### config.mk
export PLATFORM = asap7
export DESIGN_NAME = fwspi_memio_rdseq
export DESIGN_NICKNAME = d
export VERILOG_FILES = /design/src/rtl/fwspi_memio_rdseq.sv
export SDC_FILE = /design/constraint.sdc
export NUM_CORES = 1
export LEC_CHECK = 0
export ABC_AREA = 1
export BUFFER_PORTS_ARGS = -buffer_cell BUFx2_ASAP7_75t_R
export CAP_MARGIN = 0
export CORE_UTILIZATION = 45
export CORNER = BC
export CTS_BUF_LIST = BUFx8_ASAP7_75t_R
export DETAILED_ROUTE_END_ITERATION = 8
export PLACE_DENSITY = 0.71
export SYNTH_ARGS = -nofsm -noshare
export SYNTH_HDL_FRONTEND = slang
export SYNTH_SLANG_ARGS = --single-unit
export TNS_END_PERCENT = 10
### constraint.sdc
# times in ps, capacitances in fF
create_clock -name clk -period 470 [get_ports clk]
set_input_delay 70.5 -clock clk [delete_from_list [all_inputs] [get_ports clk]]
set_output_delay 70.5 -clock clk [all_outputs]
set_load 3 [all_outputs]
### src/rtl/fwspi_memio_rdseq.sv
// Word-read sequencer for a memory-mapped SPI flash port.
// Turns 32-bit read requests into a byte stream for a serial transfer engine
// (command, address, optional dummy, four data bytes) and gathers the returned
// bytes into a little-endian word. Sequential reads of consecutive words keep
// chip select low and stream only the data bytes.
module fwspi_memio_rdseq (
  input  logic        clk,
  input  logic        reset,
  input  logic        req_valid,
  output logic        req_ready,
  input  logic [23:0] req_addr,
  output logic        rsp_valid,
  output logic [31:0] rsp_data,
  input  logic        cfg_quad,
  input  logic [3:0]  cfg_dummy,
  output logic        xfer_resetn,
  output logic        din_valid,
  input  logic        din_ready,
  output logic [7:0]  din_data,
  output logic [3:0]  din_tag,
  output logic        din_cont,
  output logic        din_dspi,
  output logic        din_qspi,
  output logic        din_ddr,
  output logic        din_rd,
  input  logic        dout_valid,
  input  logic [7:0]  dout_data,
  input  logic [3:0]  dout_tag
);

  localparam logic [7:0] CMD_READ_SINGLE = 8'h03;
  localparam logic [7:0] CMD_READ_QUAD   = 8'h6B;

  typedef enum logic [2:0] {
    IDLE,
    FLUSH,
    CMD,
    ADDR,
    DUMMY,
    DATA,
    WAIT,
    RESP
  } state_t;

  state_t      state, state_d;

  // Request context captured on accept
  logic [23:0] addr_q;
  logic        mode_q;
  logic [3:0]  dummy_q;

  // Shared byte index for ADDR (0..2) and DATA (0..3)
  logic [1:0]  cnt;

  // Tag-7 byte already collected for the current word
  logic        got_last;

  // Continuation tracking: chip select is still low and the flash is
  // positioned at next_addr in mode_q
  logic        cont_ok;
  logic [23:0] next_addr;

  logic [23:0] req_addr_al;
  logic        accept;
  logic        cont_hit;
  logic        din_hs;
  logic        last_now;
  logic        unused_addr_lsb;

  // Word addresses only; the two low address bits carry no meaning
  assign req_addr_al     = {req_addr[23:2], 2'b00};
  assign unused_addr_lsb = ^req_addr[1:0];

  assign accept   = (state == IDLE) && req_valid && !reset;
  assign cont_hit = cont_ok && (req_addr_al == next_addr) && (cfg_quad == mode_q);
  assign din_hs   = din_valid && din_ready;
  assign last_now = dout_valid && (dout_tag == 4'd7);

  // Fixed per-byte mode bits: always continue, never dual, never DDR
  assign din_cont = 1'b1;
  assign din_dspi = 1'b0;
  assign din_ddr  = 1'b0;

  // State register
  always_ff @(posedge clk) begin
    if (reset) begin
      state <= IDLE;
    end else begin
      state <= state_d;
    end
  end

  // Next state and byte-stream outputs; reset forces the idle-side values
  always_comb begin
    state_d     = state;
    req_ready   = 1'b0;
    rsp_valid   = 1'b0;
    xfer_resetn = 1'b1;
    din_valid   = 1'b0;
    din_data    = 8'h00;
    din_tag     = 4'h0;
    din_qspi    = 1'b0;
    din_rd      = 1'b0;

    case (state)
      IDLE: begin
        req_ready = 1'b1;
        if (req_valid) begin
          state_d = cont_hit ? DATA : FLUSH;
        end
      end

      FLUSH: begin
        // One-cycle engine reset raises chip select and ends any open read
        xfer_resetn = 1'b0;
        state_d     = CMD;
      end

      CMD: begin
        din_valid = 1'b1;
        din_data  = mode_q ? CMD_READ_QUAD : CMD_READ_SINGLE;
        if (din_ready) begin
          state_d = ADDR;
        end
      end

      ADDR: begin
        din_valid = 1'b1;
        case (cnt)
          2'd0:    din_data = addr_q[23:16];
          2'd1:    din_data = addr_q[15:8];
          2'd2:    din_data = addr_q[7:0];
          default: din_data = 8'h00;
        endcase
        if (din_ready && (cnt == 2'd2)) begin
          state_d = (mode_q && (dummy_q != 4'd0)) ? DUMMY : DATA;
        end
      end

      DUMMY: begin
        // Engine interprets the low nibble as the number of dummy clocks
        din_valid = 1'b1;
        din_rd    = 1'b1;
        din_data  = {4'b0000, dummy_q};
        din_tag   = 4'd1;
        if (din_ready) begin
          state_d = DATA;
        end
      end

      DATA: begin
        din_valid = 1'b1;
        din_rd    = 1'b1;
        din_qspi  = mode_q;
        din_tag   = {2'b01, cnt};
        if (din_ready && (cnt == 2'd3)) begin
          state_d = (got_last || last_now) ? RESP : WAIT;
        end
      end

      WAIT: begin
        if (got_last || last_now) begin
          state_d = RESP;
        end
      end

      RESP: begin
        rsp_valid = 1'b1;
        state_d   = IDLE;
      end

      default: begin
        state_d = IDLE;
      end
    endcase

    if (reset) begin
      state_d     = IDLE;
      req_ready   = 1'b1;
      rsp_valid   = 1'b0;
      xfer_resetn = 1'b0;
      din_valid   = 1'b0;
      din_data    = 8'h00;
      din_tag     = 4'h0;
      din_qspi    = 1'b0;
      din_rd      = 1'b0;
    end
  end

  // Capture request address, mode and dummy count on accept
  always_ff @(posedge clk) begin
    if (accept) begin
      addr_q  <= req_addr_al;
      mode_q  <= cfg_quad;
      dummy_q <= cfg_dummy;
    end
  end

  // Byte index: ADDR wraps after its third byte, DATA wraps naturally 3->0
  always_ff @(posedge clk) begin
    if (reset || accept) begin
      cnt <= 2'd0;
    end else if (din_hs && (state == ADDR)) begin
      cnt <= (cnt == 2'd2) ? 2'd0 : cnt + 2'd1;
    end else if (din_hs && (state == DATA)) begin
      cnt <= cnt + 2'd1;
    end
  end

  // Remember that the final data byte came back, in case it beats the last accept
  always_ff @(posedge clk) begin
    if (reset || accept) begin
      got_last <= 1'b0;
    end else if (last_now) begin
      got_last <= 1'b1;
    end
  end

  // Collect data-tagged bytes into their lanes; command/dummy returns are dropped
  always_ff @(posedge clk) begin
    if (reset) begin
      rsp_data <= 32'h0;
    end else if (dout_valid && (dout_tag[3:2] == 2'b01)) begin
      rsp_data[{dout_tag[1:0], 3'b000} +: 8] <= dout_data;
    end
  end

  // Continuation bookkeeping; a wrap past the top of flash cannot continue
  always_ff @(posedge clk) begin
    if (reset) begin
      cont_ok   <= 1'b0;
      next_addr <= 24'h0;
    end else if (state == RESP) begin
      next_addr <= addr_q + 24'd4;
      cont_ok   <= (addr_q != 24'hFFFFFC);
    end
  end

endmodule

==> Flow_metrics.wiki, run 1 <==
{| class="wikitable"
! Metric !! Value
|-
| Power per Cell Area || roughly 14000 nW/µm²
|-
| Final worst-path cycle share || a little over two thirds
|-
| TritonCTS clock tree || done
|-
| Maximum VDD drop || between 3000 and 4000 µV
|-
| Leakage power figure || around 0.050 µW
|-
| Distinct cells, synth || 31
|-
| Die Span Y || 14.7 µm
|-
| Pre-antenna DRT Iters || 4
|-
| Register area share after synthesis || 35.5%
|-
| Half-perimeter wire length after placement || 1130 µm
|-
| Number of cell instances on the worst register-to-register path || 6
|-
| Maximum number of pins on one net before global-route repair || 55
|-
| Worst Setup Path Type || flop to flop
|-
| Nets || 710
|-
| Routability Congestion || 0.560
|-
| CP Max Fanout || 22
|-
| Initial drt markers || 116
|-
| Post-synth ARST share || 0%
|-
| Detailed-routing wirelength on M2 || around 600 µm
|-
| Worst clock skew || approximately 3.4 ps
|-
| M3 track utilization from global routing || between 10% and 20%
|-
| Busiest metal layer after global routing || M2
|-
| Cell area after placement || 79.3 µm²
|-
| Status || completed
|-
| Headroom to the max-slew limit || 30.3%
|-
| Number of H-tree levels || 3
|-
| Worst reg2reg startpoint || state[2]
|-
| Maximum clock rate || 3060 MHz
|-
| Synth-to-layout area growth || 13.6%
|-
| Simple-gate share of the synthesized area || between 20% and 30%
|-
| Via-per-instance ratio || 6.71
|-
| Floorplan die area || about 220 µm²
|-
| Setup-violating endpoint count in the final report || 0
|-
| Number of warnings printed during yosys synthesis || 1
|-
| Xor and xnor area share after synthesis || 5.98%
|-
| Final standard cell area without fillers || 82.2 µm²
|-
| Maximum number of buffers from clock root to sink || 2
|-
| Area of the core || 157 µm²
|-
| Min-Delay Startpoint || cfg_dummy[2]
|-
| Share of synthesized cell area in full adder, half adder and majority cells || 0%
|-
| FF+latch count, synth || a little under 90
|-
| WL per Instance || 1.92 µm
|-
| M2 track utilization from global routing || roughly a fifth
|-
| Internal power || approximately 710 µW
|-
| Utilization after layout || 52.4%
|-
| Number of clock buffers inserted by TritonCTS || 9
|-
| Total of max-cap violations || 0
|-
| Relative contribution of sequential cells to total power || 41.4%
|-
| Accumulated negative setup slack || 0 ps
|-
| Hold WC Path Type || primary input to flop
|-
| Remaining antenna violation count || 0
|-
| Minimum setup slack in the final design || 143 ps
|-
| Clock latency of the later-clocked register in the worst-skew pair || ~43 ps
|-
| Post-cts hold buffer count || 0
|-
| Via count of the first global-routing pass || 4834
|-
| Number of buffers inserted by port buffering || 92
|-
| Starting density of the core || a little under half
|-
| Depth of the worst hold-timing path || 2
|-
| Post-CTS Resized || 0
|-
| Setup repair after global routing missed its margin || false
|-
| Net Sw Power || 435 µW
|-
| Synth Area per Inst || between 0.1 and 0.15 µm²
|-
| Total Wirelength || 1460 µm
|-
| Congestion Overflow GR || 0
|-
| Combinational family with the most area after synthesis || simple AND/OR/NAND/NOR gates
|-
| Measured slew at the worst slew-check pin || 223 ps
|-
| PnR Total Power || 1150 µW
|-
| # DRC || 0
|-
| Required arrival time at the worst endpoint || 499 ps
|-
| Die span in x || ~15 µm
|-
| Clock transition at the registers of the reported paths || between 15 and 20 ps
|-
| Number of rows in the core area || 46
|-
| M4 capacity usage during global routing || 2.35%
|-
| Logic pwr share || 39.6%
|-
| Top FF cell, synth || DFFHQNx1_ASAP7_75t_R
|-
| WL M3 || 661 µm
|-
| Hold EP || dummy_q[2]
|-
| Sort of element at the start of the critical path || flop
|-
| Clock net sink count || 88
|-
| Total routing resource utilization after global routing || 8.43%
|-
| Setup slack, reg-to-reg || 143 ps
|-
| Endpoint of the worst register-to-register path || next_addr[22]
|-
| Antenna Cells || 0
|-
| Clock root buffer || BUFx8_ASAP7_75t_R
|-
| Filler cells || 804
|-
| First-pass GRT wire length || 2320 µm
|-
| Area of the mapped netlist || about 72 µm²
|-
| Post-layout min period || about 330 ps
|-
| Setup fix buffers added after clock tree synthesis || 0
|-
| Share of total power in the clock network || between 10% and 20%
|-
| Max-slew violation count || 0
|-
| Hold violation total from the final report || 0
|-
| Nature of the critical path endpoint || flop
|-
| Setup Slack @ Placement || 144 ps
|-
| Fraction of the mapped netlist area in compound gates || about a quarter
|-
| Number of standard cells after synthesis || 588
|-
| Routed M4 length || about 150 µm
|-
| Switching part of the total || 37.9%
|-
| Share of cells above drive strength 1 || between 30% and 40%
|-
| Crit path arrival time || 356 ps
|-
| Vias || slightly above 5000
|-
| Top Ports || 99
|}
-- through the flow --
stage	hold WS, ps	instances
6_report	41.8	761
3_3_place_gp	41.3	745
2_1_floorplan	40.1	590
5_1_grt	38.6	761
4_1_cts	40.8	761
3_5_place_dp	42.9	745
-- flip-flops by register name, indices dropped and copies added, names as in the netlist --
| signal | count |
|---|---|
| cnt | 2 |
| got_last | 1 |
| addr_q | 22 |
| next_addr | 22 |
| mode_q | 1 |
| cont_ok | 1 |
| dummy_q | 4 |
| state | 3 |
| rsp_data | 32 |
-- logic make-up after synthesis --
kind of cell	Yosys count
flip-flops	88
XOR/XNOR	27
AND/OR/NAND/NOR	202
AO/OA/AOI/OAI	158
other	2
buffers and inverters	111
-- worst max-delay path by stage --
stage / slack (ps) / to / cells after the start / startpoint
5_1_grt: 133 / next_addr[22] / 6 / state[2]
6_report: 143 / next_addr[22] / 6 / state[2]
4_1_cts: 143 / din_data[4] / 5 / reset
2_1_floorplan: 226 / din_data[4] / 4 / reset
3_5_place_dp: 144 / din_data[4] / 5 / reset
3_3_place_gp: 144 / din_data[4] / 5 / reset
-- layout by cell type, fill, tap and decap left out --
| master | n |
|---|---|
| INVx5_ASAP7_75t_R | 1 |
| TIEHIx1_ASAP7_75t_R | 1 |
| NAND3x1_ASAP7_75t_R | 6 |
| OAI21x1_ASAP7_75t_R | 13 |
| AND3x1_ASAP7_75t_R | 13 |
| NOR2x1_ASAP7_75t_R | 74 |
| INVx8_ASAP7_75t_R | 1 |
| NAND2x1_ASAP7_75t_R | 72 |
| AND2x2_ASAP7_75t_R | 15 |
| BUFx2_ASAP7_75t_R | 92 |
| OR2x2_ASAP7_75t_R | 1 |
| AO22x1_ASAP7_75t_R | 6 |
| NAND2x2_ASAP7_75t_R | 5 |
| AO21x1_ASAP7_75t_R | 39 |
| XNOR2x2_ASAP7_75t_R | 8 |
| AO21x2_ASAP7_75t_R | 23 |
| BUFx3_ASAP7_75t_R | 1 |
| BUFx8_ASAP7_75t_R | 9 |
| INVx4_ASAP7_75t_R | 1 |
| INVx1_ASAP7_75t_R | 79 |
| AOI21x1_ASAP7_75t_R | 31 |
| INVx2_ASAP7_75t_R | 3 |
| NOR3x1_ASAP7_75t_R | 4 |
| CKINVDCx5p33_ASAP7_75t_R | 3 |
| DFFHQNx1_ASAP7_75t_R | 88 |
| XOR2x2_ASAP7_75t_R | 19 |
| NOR2x2_ASAP7_75t_R | 6 |
| TIELOx1_ASAP7_75t_R | 3 |
| OA211x2_ASAP7_75t_R | 32 |
| OAI22x1_ASAP7_75t_R | 1 |
| OR4x1_ASAP7_75t_R | 1 |
| AOI211x1_ASAP7_75t_R | 1 |
| AO221x1_ASAP7_75t_R | 2 |
| OA21x2_ASAP7_75t_R | 10 |
| OR3x1_ASAP7_75t_R | 5 |
-- layer usage --
metal | vias up | part of all wire [%]
M1 | 2034 | -
M3 | 314 | 45
M4 | 61 | 9.9
M5 | 0 | 3.7
M7 | - | 0
M2 | 2696 | 41
M6 | 0 | 0
-- power by group through the flow --
stage / clock network [µW] / registers [µW] / logic, µW
detailed placement: 0 / 485 / 452
global route: 229 / 481 / 474
finish: 219 / 476 / 454
CTS: 221 / 476 / 453
floorplan: 0 / 461 / 422
global placement: 0 / 485 / 447
-- cell usage after synthesis (2+ instances only) --
master | instances | area share [%]
AND2x2_ASAP7_75t_R | 15 | 1.8
AND3x1_ASAP7_75t_R | 13 | 1.6
AO21x1_ASAP7_75t_R | 39 | 4.7
AO21x2_ASAP7_75t_R | 23 | 3.2
AO221x1_ASAP7_75t_R | 2 | 0.40
AO22x1_ASAP7_75t_R | 6 | 1.1
AOI21x1_ASAP7_75t_R | 31 | 5.0
BUFx2_ASAP7_75t_R | 20 | 2.0
BUFx3_ASAP7_75t_R | 5 | 0.60
BUFx6f_ASAP7_75t_R | 5 | 1.0
DFFHQNx1_ASAP7_75t_R | 88 | 35
INVx1_ASAP7_75t_R | 79 | 4.8
INVx2_ASAP7_75t_R | 2 | 0.16
NAND2x1_ASAP7_75t_R | 72 | 8.7
NAND2x2_ASAP7_75t_R | 5 | 1.0
NAND3x1_ASAP7_75t_R | 6 | 1.3
NOR2x1_ASAP7_75t_R | 74 | 8.9
NOR2x2_ASAP7_75t_R | 6 | 1.2
NOR3x1_ASAP7_75t_R | 4 | 0.89
OA211x2_ASAP7_75t_R | 32 | 5.2
OA21x2_ASAP7_75t_R | 10 | 1.4
OAI21x1_ASAP7_75t_R | 13 | 2.1
OR3x1_ASAP7_75t_R | 5 | 0.60
XNOR2x2_ASAP7_75t_R | 8 | 1.8
XOR2x2_ASAP7_75t_R | 19 | 4.2
-- area by class of cell --
type / instances / area, µm² / share of cell area, %
clock buffers: 9 / 1.57 / 1.91
multi-input cells: 387 / 40.4 / 49.2
inverters: 81 / 3.57 / 4.34
tie cells: 4 / 0.175 / 0.213
clock inverters: 7 / 1.36 / 1.65
repair buffers: 93 / 6.79 / 8.26
well taps: 92 / 2.68 / 3.26
flip-flops and latches: 88 / 25.7 / 31.2
-- worst max-delay path, cell delays in order, from the launching register on --
cell and delay, ps:
DFFHQNx1_ASAP7_75t_R 71, INVx1_ASAP7_75t_R 47, AND2x2_ASAP7_75t_R 59, INVx1_ASAP7_75t_R 76, AOI21x1_ASAP7_75t_R 31, NAND2x1_ASAP7_75t_R 12
AOI21x1_ASAP7_75t_R 10
Note: power is estimated with default switching activity, not from simulation.
==> inputs of run 2 (changes only) <==
--- a/config.mk
+++ b/config.mk
@@ -12,7 +12,7 @@
 export CORNER = BC
 export CTS_BUF_LIST = BUFx8_ASAP7_75t_R
 export DETAILED_ROUTE_END_ITERATION = 8
-export PLACE_DENSITY = 0.71
+export PLACE_DENSITY = 0.73
 export SYNTH_ARGS = -nofsm -noshare
 export SYNTH_HDL_FRONTEND = slang
 export SYNTH_SLANG_ARGS = --single-unit
==> constraint.sdc (replaced) <==
# times in ps, capacitances in fF
create_clock -name clk -period 270 [get_ports clk]
set_input_delay 40.5 -clock clk [delete_from_list [all_inputs] [get_ports clk]]
set_output_delay 40.5 -clock clk [all_outputs]
set_load 3 [all_outputs]
==> Flow_metrics.wiki, run 2 (synthesis results as in run 1) <==
{| class="wikitable"
! Metric !! Value
|-
| Synth-to-layout area growth || 14.5% (was 13.6%)
|-
| Max-slew violation count || 0 (unchanged)
|-
| Worst Setup Path Type || flop to output pin (was flop to flop)
|-
| Die span in x || 14.7 µm (unchanged)
|-
| Total Wirelength || 1490 µm (was 1460 µm)
|-
| Register containing the most flip-flops in the final layout || rsp_data (unchanged)
|-
| # DRC || 0 (unchanged)
|-
| Setup repair after global routing missed its margin || false (unchanged)
|-
| Vias || 5096 (was 5105)
|-
| Levels on crit path || 6 (unchanged)
|-
| Sequential standard cell area || 25.7 µm² (about the same)
|-
| Status || completed (unchanged)
|-
| Total routing resource utilization after global routing || 8.62% (was 8.43%)
|-
| Maximum number of pins on one net before global-route repair || 35 (was 55)
|-
| Die Span Y || 14.7 µm (unchanged)
|-
| Endpoint of the worst register-to-register path || next_addr[22] (unchanged)
|-
| Nets || 721 (was 710)
|-
| Clock transition at the registers of the reported paths || 16 ps (about the same)
|-
| Clock root buffer || BUFx8_ASAP7_75t_R (unchanged)
|-
| Clock net sink count || 88 (unchanged)
|-
| Utilization after layout || 52.8% (was 52.4%)
|-
| Number of buffers inserted by port buffering || 92 (unchanged)
|-
| Remaining antenna violation count || 0 (unchanged)
|-
| Antenna Cells || 0 (unchanged)
|-
| Maximum number of buffers from clock root to sink || 2 (unchanged)
|-
| Setup fix buffers added after clock tree synthesis || 0 (unchanged)
|-
| Crit path arrival time || 222 ps (was 356 ps)
|-
| Setup-violating endpoint count in the final report || 0 (unchanged)
|-
| CP max stage delay || 60 ps (was 76 ps)
|-
| Depth of the worst hold-timing path || 2 (unchanged)
|-
| Share of cells above drive strength 1 || 36.0% (was 34.4%)
|-
| Number of rows in the core area || 46 (unchanged)
|-
| Via-per-instance ratio || 6.60 (was 6.71)
|-
| Half-perimeter wire length after placement || 1160 µm (was 1130 µm)
|-
| Max stage delay cell, worst path || DFFHQNx1_ASAP7_75t_R (was INVx1_ASAP7_75t_R)
|-
| Starting density of the core || 46.1% (unchanged)
|-
| Hold violation total from the final report || 0 (unchanged)
|-
| Sort of element at the start of the critical path || flop (unchanged)
|-
| Total of max-cap violations || 0 (unchanged)
|-
| Pre-antenna DRT Iters || 3 (was 4)
|-
| Post-layout min period || 263 ps
|-
| Number of clock buffers inserted by TritonCTS || 9 (unchanged)
|-
| Headroom to the max-slew limit || 66.5% (was 30.3%)
|-
| First-pass GRT wire length || 2350 µm (was 2320 µm)
|-
| Area of the core || 157 µm² (unchanged)
|-
| Min-Delay Startpoint || cfg_dummy[2] (unchanged)
|-
| Number of cell instances on the worst register-to-register path || 9 (was 6)
|-
| Power per Cell Area || 24200 nW/µm² (was 14000 nW/µm²)
|-
| Footprint of the multi-input gates || 40.5 µm² (was 40.4 µm²)
|-
| Cell repeated most along the worst path || AO21x1_ASAP7_75t_R
|-
| Most frequent standard cell in the layout excluding fill and tap cells || BUFx2_ASAP7_75t_R (unchanged)
|-
| Registers with the most flip-flops || rsp_data: 32 flops, addr_q: 22 flops, next_addr: 22 flops (unchanged)
|-
| Hold WC Path Type || primary input to flop (unchanged)
|-
| Filler cells || 802 (was 804)
|-
| Congestion Overflow GR || 0 (unchanged)
|-
| Routability Congestion || 0.568 (was 0.560)
|-
| WL per Instance || 1.93 µm (was 1.92 µm)
|-
| Critical path, cell by cell || INVx1 -> NOR2x1 -> AO22x1 -> AO21x1 -> AO21x1 -> BUFx2 (was INVx1 -> AND2x2 -> INVx1 -> AOI21x1 -> NAND2x1 -> AOI21x1)
|-
| CP Max Fanout || 8 (was 22)
|-
| Initial drt markers || 83 (was 116)
|-
| Worst clock skew || 2.86 ps (was 3.41 ps)
|-
| Post-cts hold buffer count || 0 (unchanged)
|-
| Via count of the first global-routing pass || 4804 (was 4834)
|-
| Largest register FFs || 32 (unchanged)
|-
| Measured slew at the worst slew-check pin || 107 ps (was 223 ps)
|-
| Floorplan die area || 216 µm² (unchanged)
|-
| Most used cells in the layout excluding fill and tap cells || 92 x BUFx2_ASAP7_75t_R, 86 x DFFHQNx1_ASAP7_75t_R, 78 x INVx1_ASAP7_75t_R, 73 x NOR2x1_ASAP7_75t_R, 72 x NAND2x1_ASAP7_75t_R (was 92 x BUFx2_ASAP7_75t_R, 88 x DFFHQNx1_ASAP7_75t_R, 79 x INVx1_ASAP7_75t_R, 74 x NOR2x1_ASAP7_75t_R, 72 x NAND2x1_ASAP7_75t_R)
|-
| Required arrival time at the worst endpoint || 230 ps (was 499 ps)
|-
| Post-CTS Resized || 0 (unchanged)
|-
| Worst path bufs/invs || 2 (unchanged)
|-
| Nature of the critical path endpoint || output pin (was flop)
|-
| Accumulated negative setup slack || 0 ps (unchanged)
|-
| Final standard cell area without fillers || 82.9 µm² (was 82.2 µm²)
|-
| Setup slack, reg-to-reg || 46 ps (was 143 ps)
|-
| Worst reg2reg startpoint || state[1] (was state[2])
|-
| Hold EP || dummy_q[2] (unchanged)
|-
| Leakage power figure || 0.0508 µW (was 0.0496 µW)
|-
| Maximum clock rate || 3800 MHz
|-
| TritonCTS clock tree || done (unchanged)
|-
| Top Ports || 99 (unchanged)
|-
| Clock latency of the later-clocked register in the worst-skew pair || 42 ps (was 43 ps)
|-
| Final worst-path cycle share || a little over nine tenths
|-
| Maximum VDD drop || 5490 µV (was 3260 µV)
|-
| Number of H-tree levels || 3 (unchanged)
|-
| Cell area after placement || 80.3 µm² (was 79.3 µm²)
|-
| Gate family responsible for the most delay along the worst path || flip-flops (was buffers and inverters)
|}
==> run 2: cell count changes in the layout (fill, tap and decap cells not counted), moves of 2 or more <==
cell / delta
DFFHQNx2_ASAP7_75t_R: +2
BUFx3_ASAP7_75t_R: +10
INVx3_ASAP7_75t_R: +2
DFFHQNx1_ASAP7_75t_R: -2
CKINVDCx5p33_ASAP7_75t_R: -2
==> run 2: worst max-delay path by stage <==
stage | startpoint | endpoint | slack (ps)
floorplan | state[0] | din_data[0] | 77
global placement | reset | din_data[2] | 39
detailed placement | reset | din_data[2] | 36
CTS | cnt[1] | din_data[3] | 1
global route | cnt[0] | din_data[5] | 0.3
finish | cnt[0] | din_data[5] | 7
==> run 2: cell type report <==
class / instances / share of cell area [%]
Clock inverter: 7 / 1.06
Clock buffer: 9 / 1.90
Multi-Input combinational cell: 387 / 48.8
Sequential cell: 88 / 31.0
Inverter: 81 / 4.33
Tap cell: 92 / 3.24
Tie cell: 4 / 0.211
Timing Repair Buffer: 104 / 9.43
==> run 2: layer usage <==
metal	wire length, µm	global-route usage (%)	up-vias
M1	-	-	2056
M6	0	0	0
M3	685	16.3	273
M2	597	20.2	2708
M4	141	2.62	59
M7	0	0	-
M5	63	2.93	0
==> run 2: power breakdown <==
| part | switching, µW | total, µW | internal, µW |
|---|---|---|---|
| sequential | 149 | 821 | 672 |
| clock | 200 | 370 | 170 |
| combinational | 405 | 816 | 410 |
==> run 2: stage by stage <==
step / instances / worst slack (ps) / power, µW / hold WS [ps]
final: 772 / 7.08 / 2010 / 10.5
after global routing: 772 / 0.273 / 2070 / 8.64
after CTS: 772 / 1.24 / 2010 / 9.20
after detailed placement: 756 / 35.5 / 1650 / 41.8
after global placement: 756 / 38.9 / 1640 / 41.0
after floorplan: 590 / 77.2 / 1540 / 40.1
==> inputs of run 3 (changes only) <==
--- a/config.mk
+++ b/config.mk
@@ -12,7 +12,8 @@
 export CORNER = BC
 export CTS_BUF_LIST = BUFx8_ASAP7_75t_R
 export DETAILED_ROUTE_END_ITERATION = 8
-export PLACE_DENSITY = 0.73
+export PLACE_DENSITY = 0.71
+export SETUP_SLACK_MARGIN = 5.0
 export SYNTH_ARGS = -nofsm -noshare
 export SYNTH_HDL_FRONTEND = slang
 export SYNTH_SLANG_ARGS = --single-unit
==> constraint.sdc (replaced) <==
# times in ps, capacitances in fF
create_clock -name clk -period 250 [get_ports clk]
set_input_delay 37.5 -clock clk [delete_from_list [all_inputs] [get_ports clk]]
set_output_delay 37.5 -clock clk [all_outputs]
set_load 3 [all_outputs]
==> Flow_metrics.wiki, run 3 (synthesis results as in run 1) <==
{| class="wikitable"
! Metric !! Value
|-
| Number of clock buffers inserted by TritonCTS || 9 (unchanged)
|-
| CP max stage delay || 53 ps (was 60 ps)
|-
| Vias || 5144 (was 5096)
|-
| Via-per-instance ratio || 6.64 (was 6.60)
|-
| Maximum clock rate || 4160 MHz
|-
| Sort of element at the start of the critical path || flop (unchanged)
|-
| Pre-antenna DRT Iters || 4 (was 3)
|-
| Routability Congestion || 0.571 (was 0.568)
|-
| Share of cells above drive strength 1 || 36.6% (was 36.0%)
|-
| Maximum number of pins on one net before global-route repair || 41 (was 35)
|-
| Maximum number of buffers from clock root to sink || 2 (unchanged)
|-
| Number of non-filler instances in the completed layout || 775 (was 772)
|-
| Die Span Y || 14.7 µm (unchanged)
|-
| Utilization after layout || 53.3% (was 52.8%)
|-
| Setup repair after global routing missed its margin || true (was false)
|-
| Top Ports || 99 (unchanged)
|-
| WL per Instance || 1.94 µm (was 1.93 µm)
|-
| Initial drt markers || 144 (was 83)
|-
| Post-layout min period || 240 ps
|-
| Antenna Cells || 0 (unchanged)
|-
| Floorplan die area || 216 µm² (unchanged)
|-
| Registers with the most flip-flops || rsp_data: 32 flops, addr_q: 22 flops, next_addr: 22 flops (unchanged)
|-
| Register containing the most flip-flops in the final layout || rsp_data (unchanged)
|-
| Number of buffers inserted by port buffering || 92 (unchanged)
|-
| Setup-violating endpoint count in the final report || 0 (unchanged)
|-
| Clock transition at the registers of the reported paths || 17 ps (was 16 ps)
|-
| Remaining antenna violation count || 0 (unchanged)
|-
| Post-cts hold buffer count || 0 (unchanged)
|-
| CP Max Fanout || 6 (was 8)
|-
| Power per Cell Area || 26100 nW/µm² (was 24200 nW/µm²)
|-
| Most used cells in the layout excluding fill and tap cells || 92 x BUFx2_ASAP7_75t_R, 84 x DFFHQNx1_ASAP7_75t_R, 78 x INVx1_ASAP7_75t_R, 73 x NOR2x1_ASAP7_75t_R, 72 x NAND2x1_ASAP7_75t_R (was 92 x BUFx2_ASAP7_75t_R, 86 x DFFHQNx1_ASAP7_75t_R, 78 x INVx1_ASAP7_75t_R, 73 x NOR2x1_ASAP7_75t_R, 72 x NAND2x1_ASAP7_75t_R)
|-
| Leakage power figure || 0.0517 µW (was 0.0508 µW)
|-
| Final worst-path cycle share || 96.2%
|-
| Max stage delay cell, worst path || DFFHQNx2_ASAP7_75t_R (was DFFHQNx1_ASAP7_75t_R)
|-
| Synth-to-layout area growth || 15.5% (was 14.5%)
|-
| Status || completed (unchanged)
|-
| Via count of the first global-routing pass || 4938 (was 4804)
|-
| Hold EP || dummy_q[0] (was dummy_q[2])
|-
| Clock latency of the later-clocked register in the worst-skew pair || 43 ps (was 42 ps)
|-
| Accumulated negative setup slack || 0 ps (unchanged)
|-
| Busiest metal layer after global routing || M2 (unchanged)
|-
| Clock net sink count || 88 (unchanged)
|-
| Starting density of the core || 46.1% (unchanged)
|-
| Congestion Overflow GR || 0 (unchanged)
|-
| Headroom to the max-slew limit || 65.6% (was 66.5%)
|-
| Largest register FFs || 32 (unchanged)
|-
| M2 track utilization from global routing || 20.5% (was 20.2%)
|-
| Hold violation total from the final report || 0 (unchanged)
|-
| M4 capacity usage during global routing || 2.55% (was 2.62%)
|-
| Number of cell instances on the worst register-to-register path || 8 (was 9)
|-
| Endpoint of the worst register-to-register path || next_addr[22] (unchanged)
|-
| Half-perimeter wire length after placement || 1120 µm (was 1160 µm)
|-
| Setup slack, reg-to-reg || 40 ps (was 46 ps)
|-
| Depth of the worst hold-timing path || 2 (unchanged)
|-
| Number of rows in the core area || 46 (unchanged)
|-
| Crit path arrival time || 203 ps (was 222 ps)
|-
| Placed Cells incl. Taps || 752 (was 756)
|-
| M3 track utilization from global routing || 16.2% (was 16.3%)
|-
| Nets || 724 (was 721)
|-
| Total routing resource utilization after global routing || 8.60% (was 8.62%)
|-
| Area of the core || 157 µm² (unchanged)
|-
| Worst reg2reg startpoint || addr_q[11] (was state[1])
|-
| TritonCTS clock tree || done (unchanged)
|-
| Critical path, cell by cell || INVx2 -> NOR2x2 -> AO22x1 -> AO21x1 -> NAND2x1 -> AOI21x1 -> BUFx2 (was INVx1 -> NOR2x1 -> AO22x1 -> AO21x1 -> AO21x1 -> BUFx2)
|-
| Total Wirelength || 1500 µm (was 1490 µm)
|-
| Die span in x || 14.7 µm (unchanged)
|-
| Nature of the critical path endpoint || output pin (unchanged)
|-
| Worst Setup Path Type || flop to output pin (unchanged)
|-
| Number of H-tree levels || 3 (unchanged)
|-
| Worst clock skew || 3.23 ps (was 2.86 ps)
|-
| Measured slew at the worst slew-check pin || 110 ps (was 107 ps)
|-
| Most frequent standard cell in the layout excluding fill and tap cells || BUFx2_ASAP7_75t_R (unchanged)
|-
| Max-slew violation count || 0 (unchanged)
|-
| # DRC || 0 (unchanged)
|-
| Filler cells || 780 (was 802)
|-
| Clock root buffer || BUFx8_ASAP7_75t_R (unchanged)
|-
| Required arrival time at the worst endpoint || 213 ps (was 230 ps)
|-
| Min-Delay Startpoint || cfg_dummy[0] (was cfg_dummy[2])
|-
| Total of max-cap violations || 0 (unchanged)
|-
| First-pass GRT wire length || 2370 µm (was 2350 µm)
|-
| Maximum VDD drop || 5490 µV (about the same)
|-
| Hold WC Path Type || primary input to flop (unchanged)
|}
run 3: layer usage:
layer  wire length (µm)  share of wire [%]
M4                  156                 10
M2                  603                 40
M6                    0                  0
M3                  684                 46
M5                   55                3.7
M7                    0                  0
run 3: cell type report:
class | count | area (µm²) | area share [%]
clock buffer | 9 | 1.57 | 1.88
clock inverter | 7 | 1.17 | 1.40
inverter | 81 | 3.59 | 4.29
multi-input combinational | 388 | 40.6 | 48.6
sequential | 88 | 25.7 | 30.8
tap | 92 | 2.68 | 3.21
tie | 4 | 0.175 | 0.209
timing repair buffer | 106 | 8.05 | 9.63
run 3: repair_timing:
| action | 4_1_cts | 5_1_grt |
|---|---|---|
| gates resized for setup | 5 | 2 |
| pin swaps | 0 | 1 |
| setup buffers | 3 | 3 |
| cloned | 0 | 1 |
| hold endpoints to repair | 0 | 0 |
| endpoints found under the setup margin | 6 | 5 |
run 3: worst max-delay path by stage:
| stage | startpoint | endpoint | slack [ps] | cells past startpoint |
|---|---|---|---|---|
| 3_5_place_dp | state[1] | addr_q[7] | 31 | 9 |
| 5_1_grt | cnt[1] | din_data[3] | 3 | 7 |
| 4_1_cts | state[0] | din_data[1] | 3 | 6 |
| 3_3_place_gp | state[1] | addr_q[22] | 31 | 9 |
| 6_report | cnt[1] | din_data[3] | 10 | 7 |
| 2_1_floorplan | state[0] | addr_q[19] | 58 | 9 |
run 3: worst max-delay path, delay by kind of cell (launching register included):
kind	cells	cell delay, ps
AOI/OAI and AO/OA	3	48
buffers and inverters	2	35
DFF	1	53
and+or+nand+nor	2	24
run 3: power by group:
| group | switching [µW] | total [µW] | internal [µW] |
|---|---|---|---|
| Clock | 228 | 416 | 187 |
| Combinational | 444 | 886 | 442 |
| Sequential | 155 | 880 | 726 |
run 3: per-stage QoR:
stage               total power [µW]  cell area (µm²)  hold WS (ps)  setup slack [ps]
floorplan                       1660             72.5          40.1              58.2
global placement                1760             80.0          41.2              31.2
detailed placement              1770             80.0          41.9              30.9
CTS                             2170             83.2          6.54              2.74
global route                    2250             83.6          5.66              3.00
finish                          2180             83.6          6.62              9.53
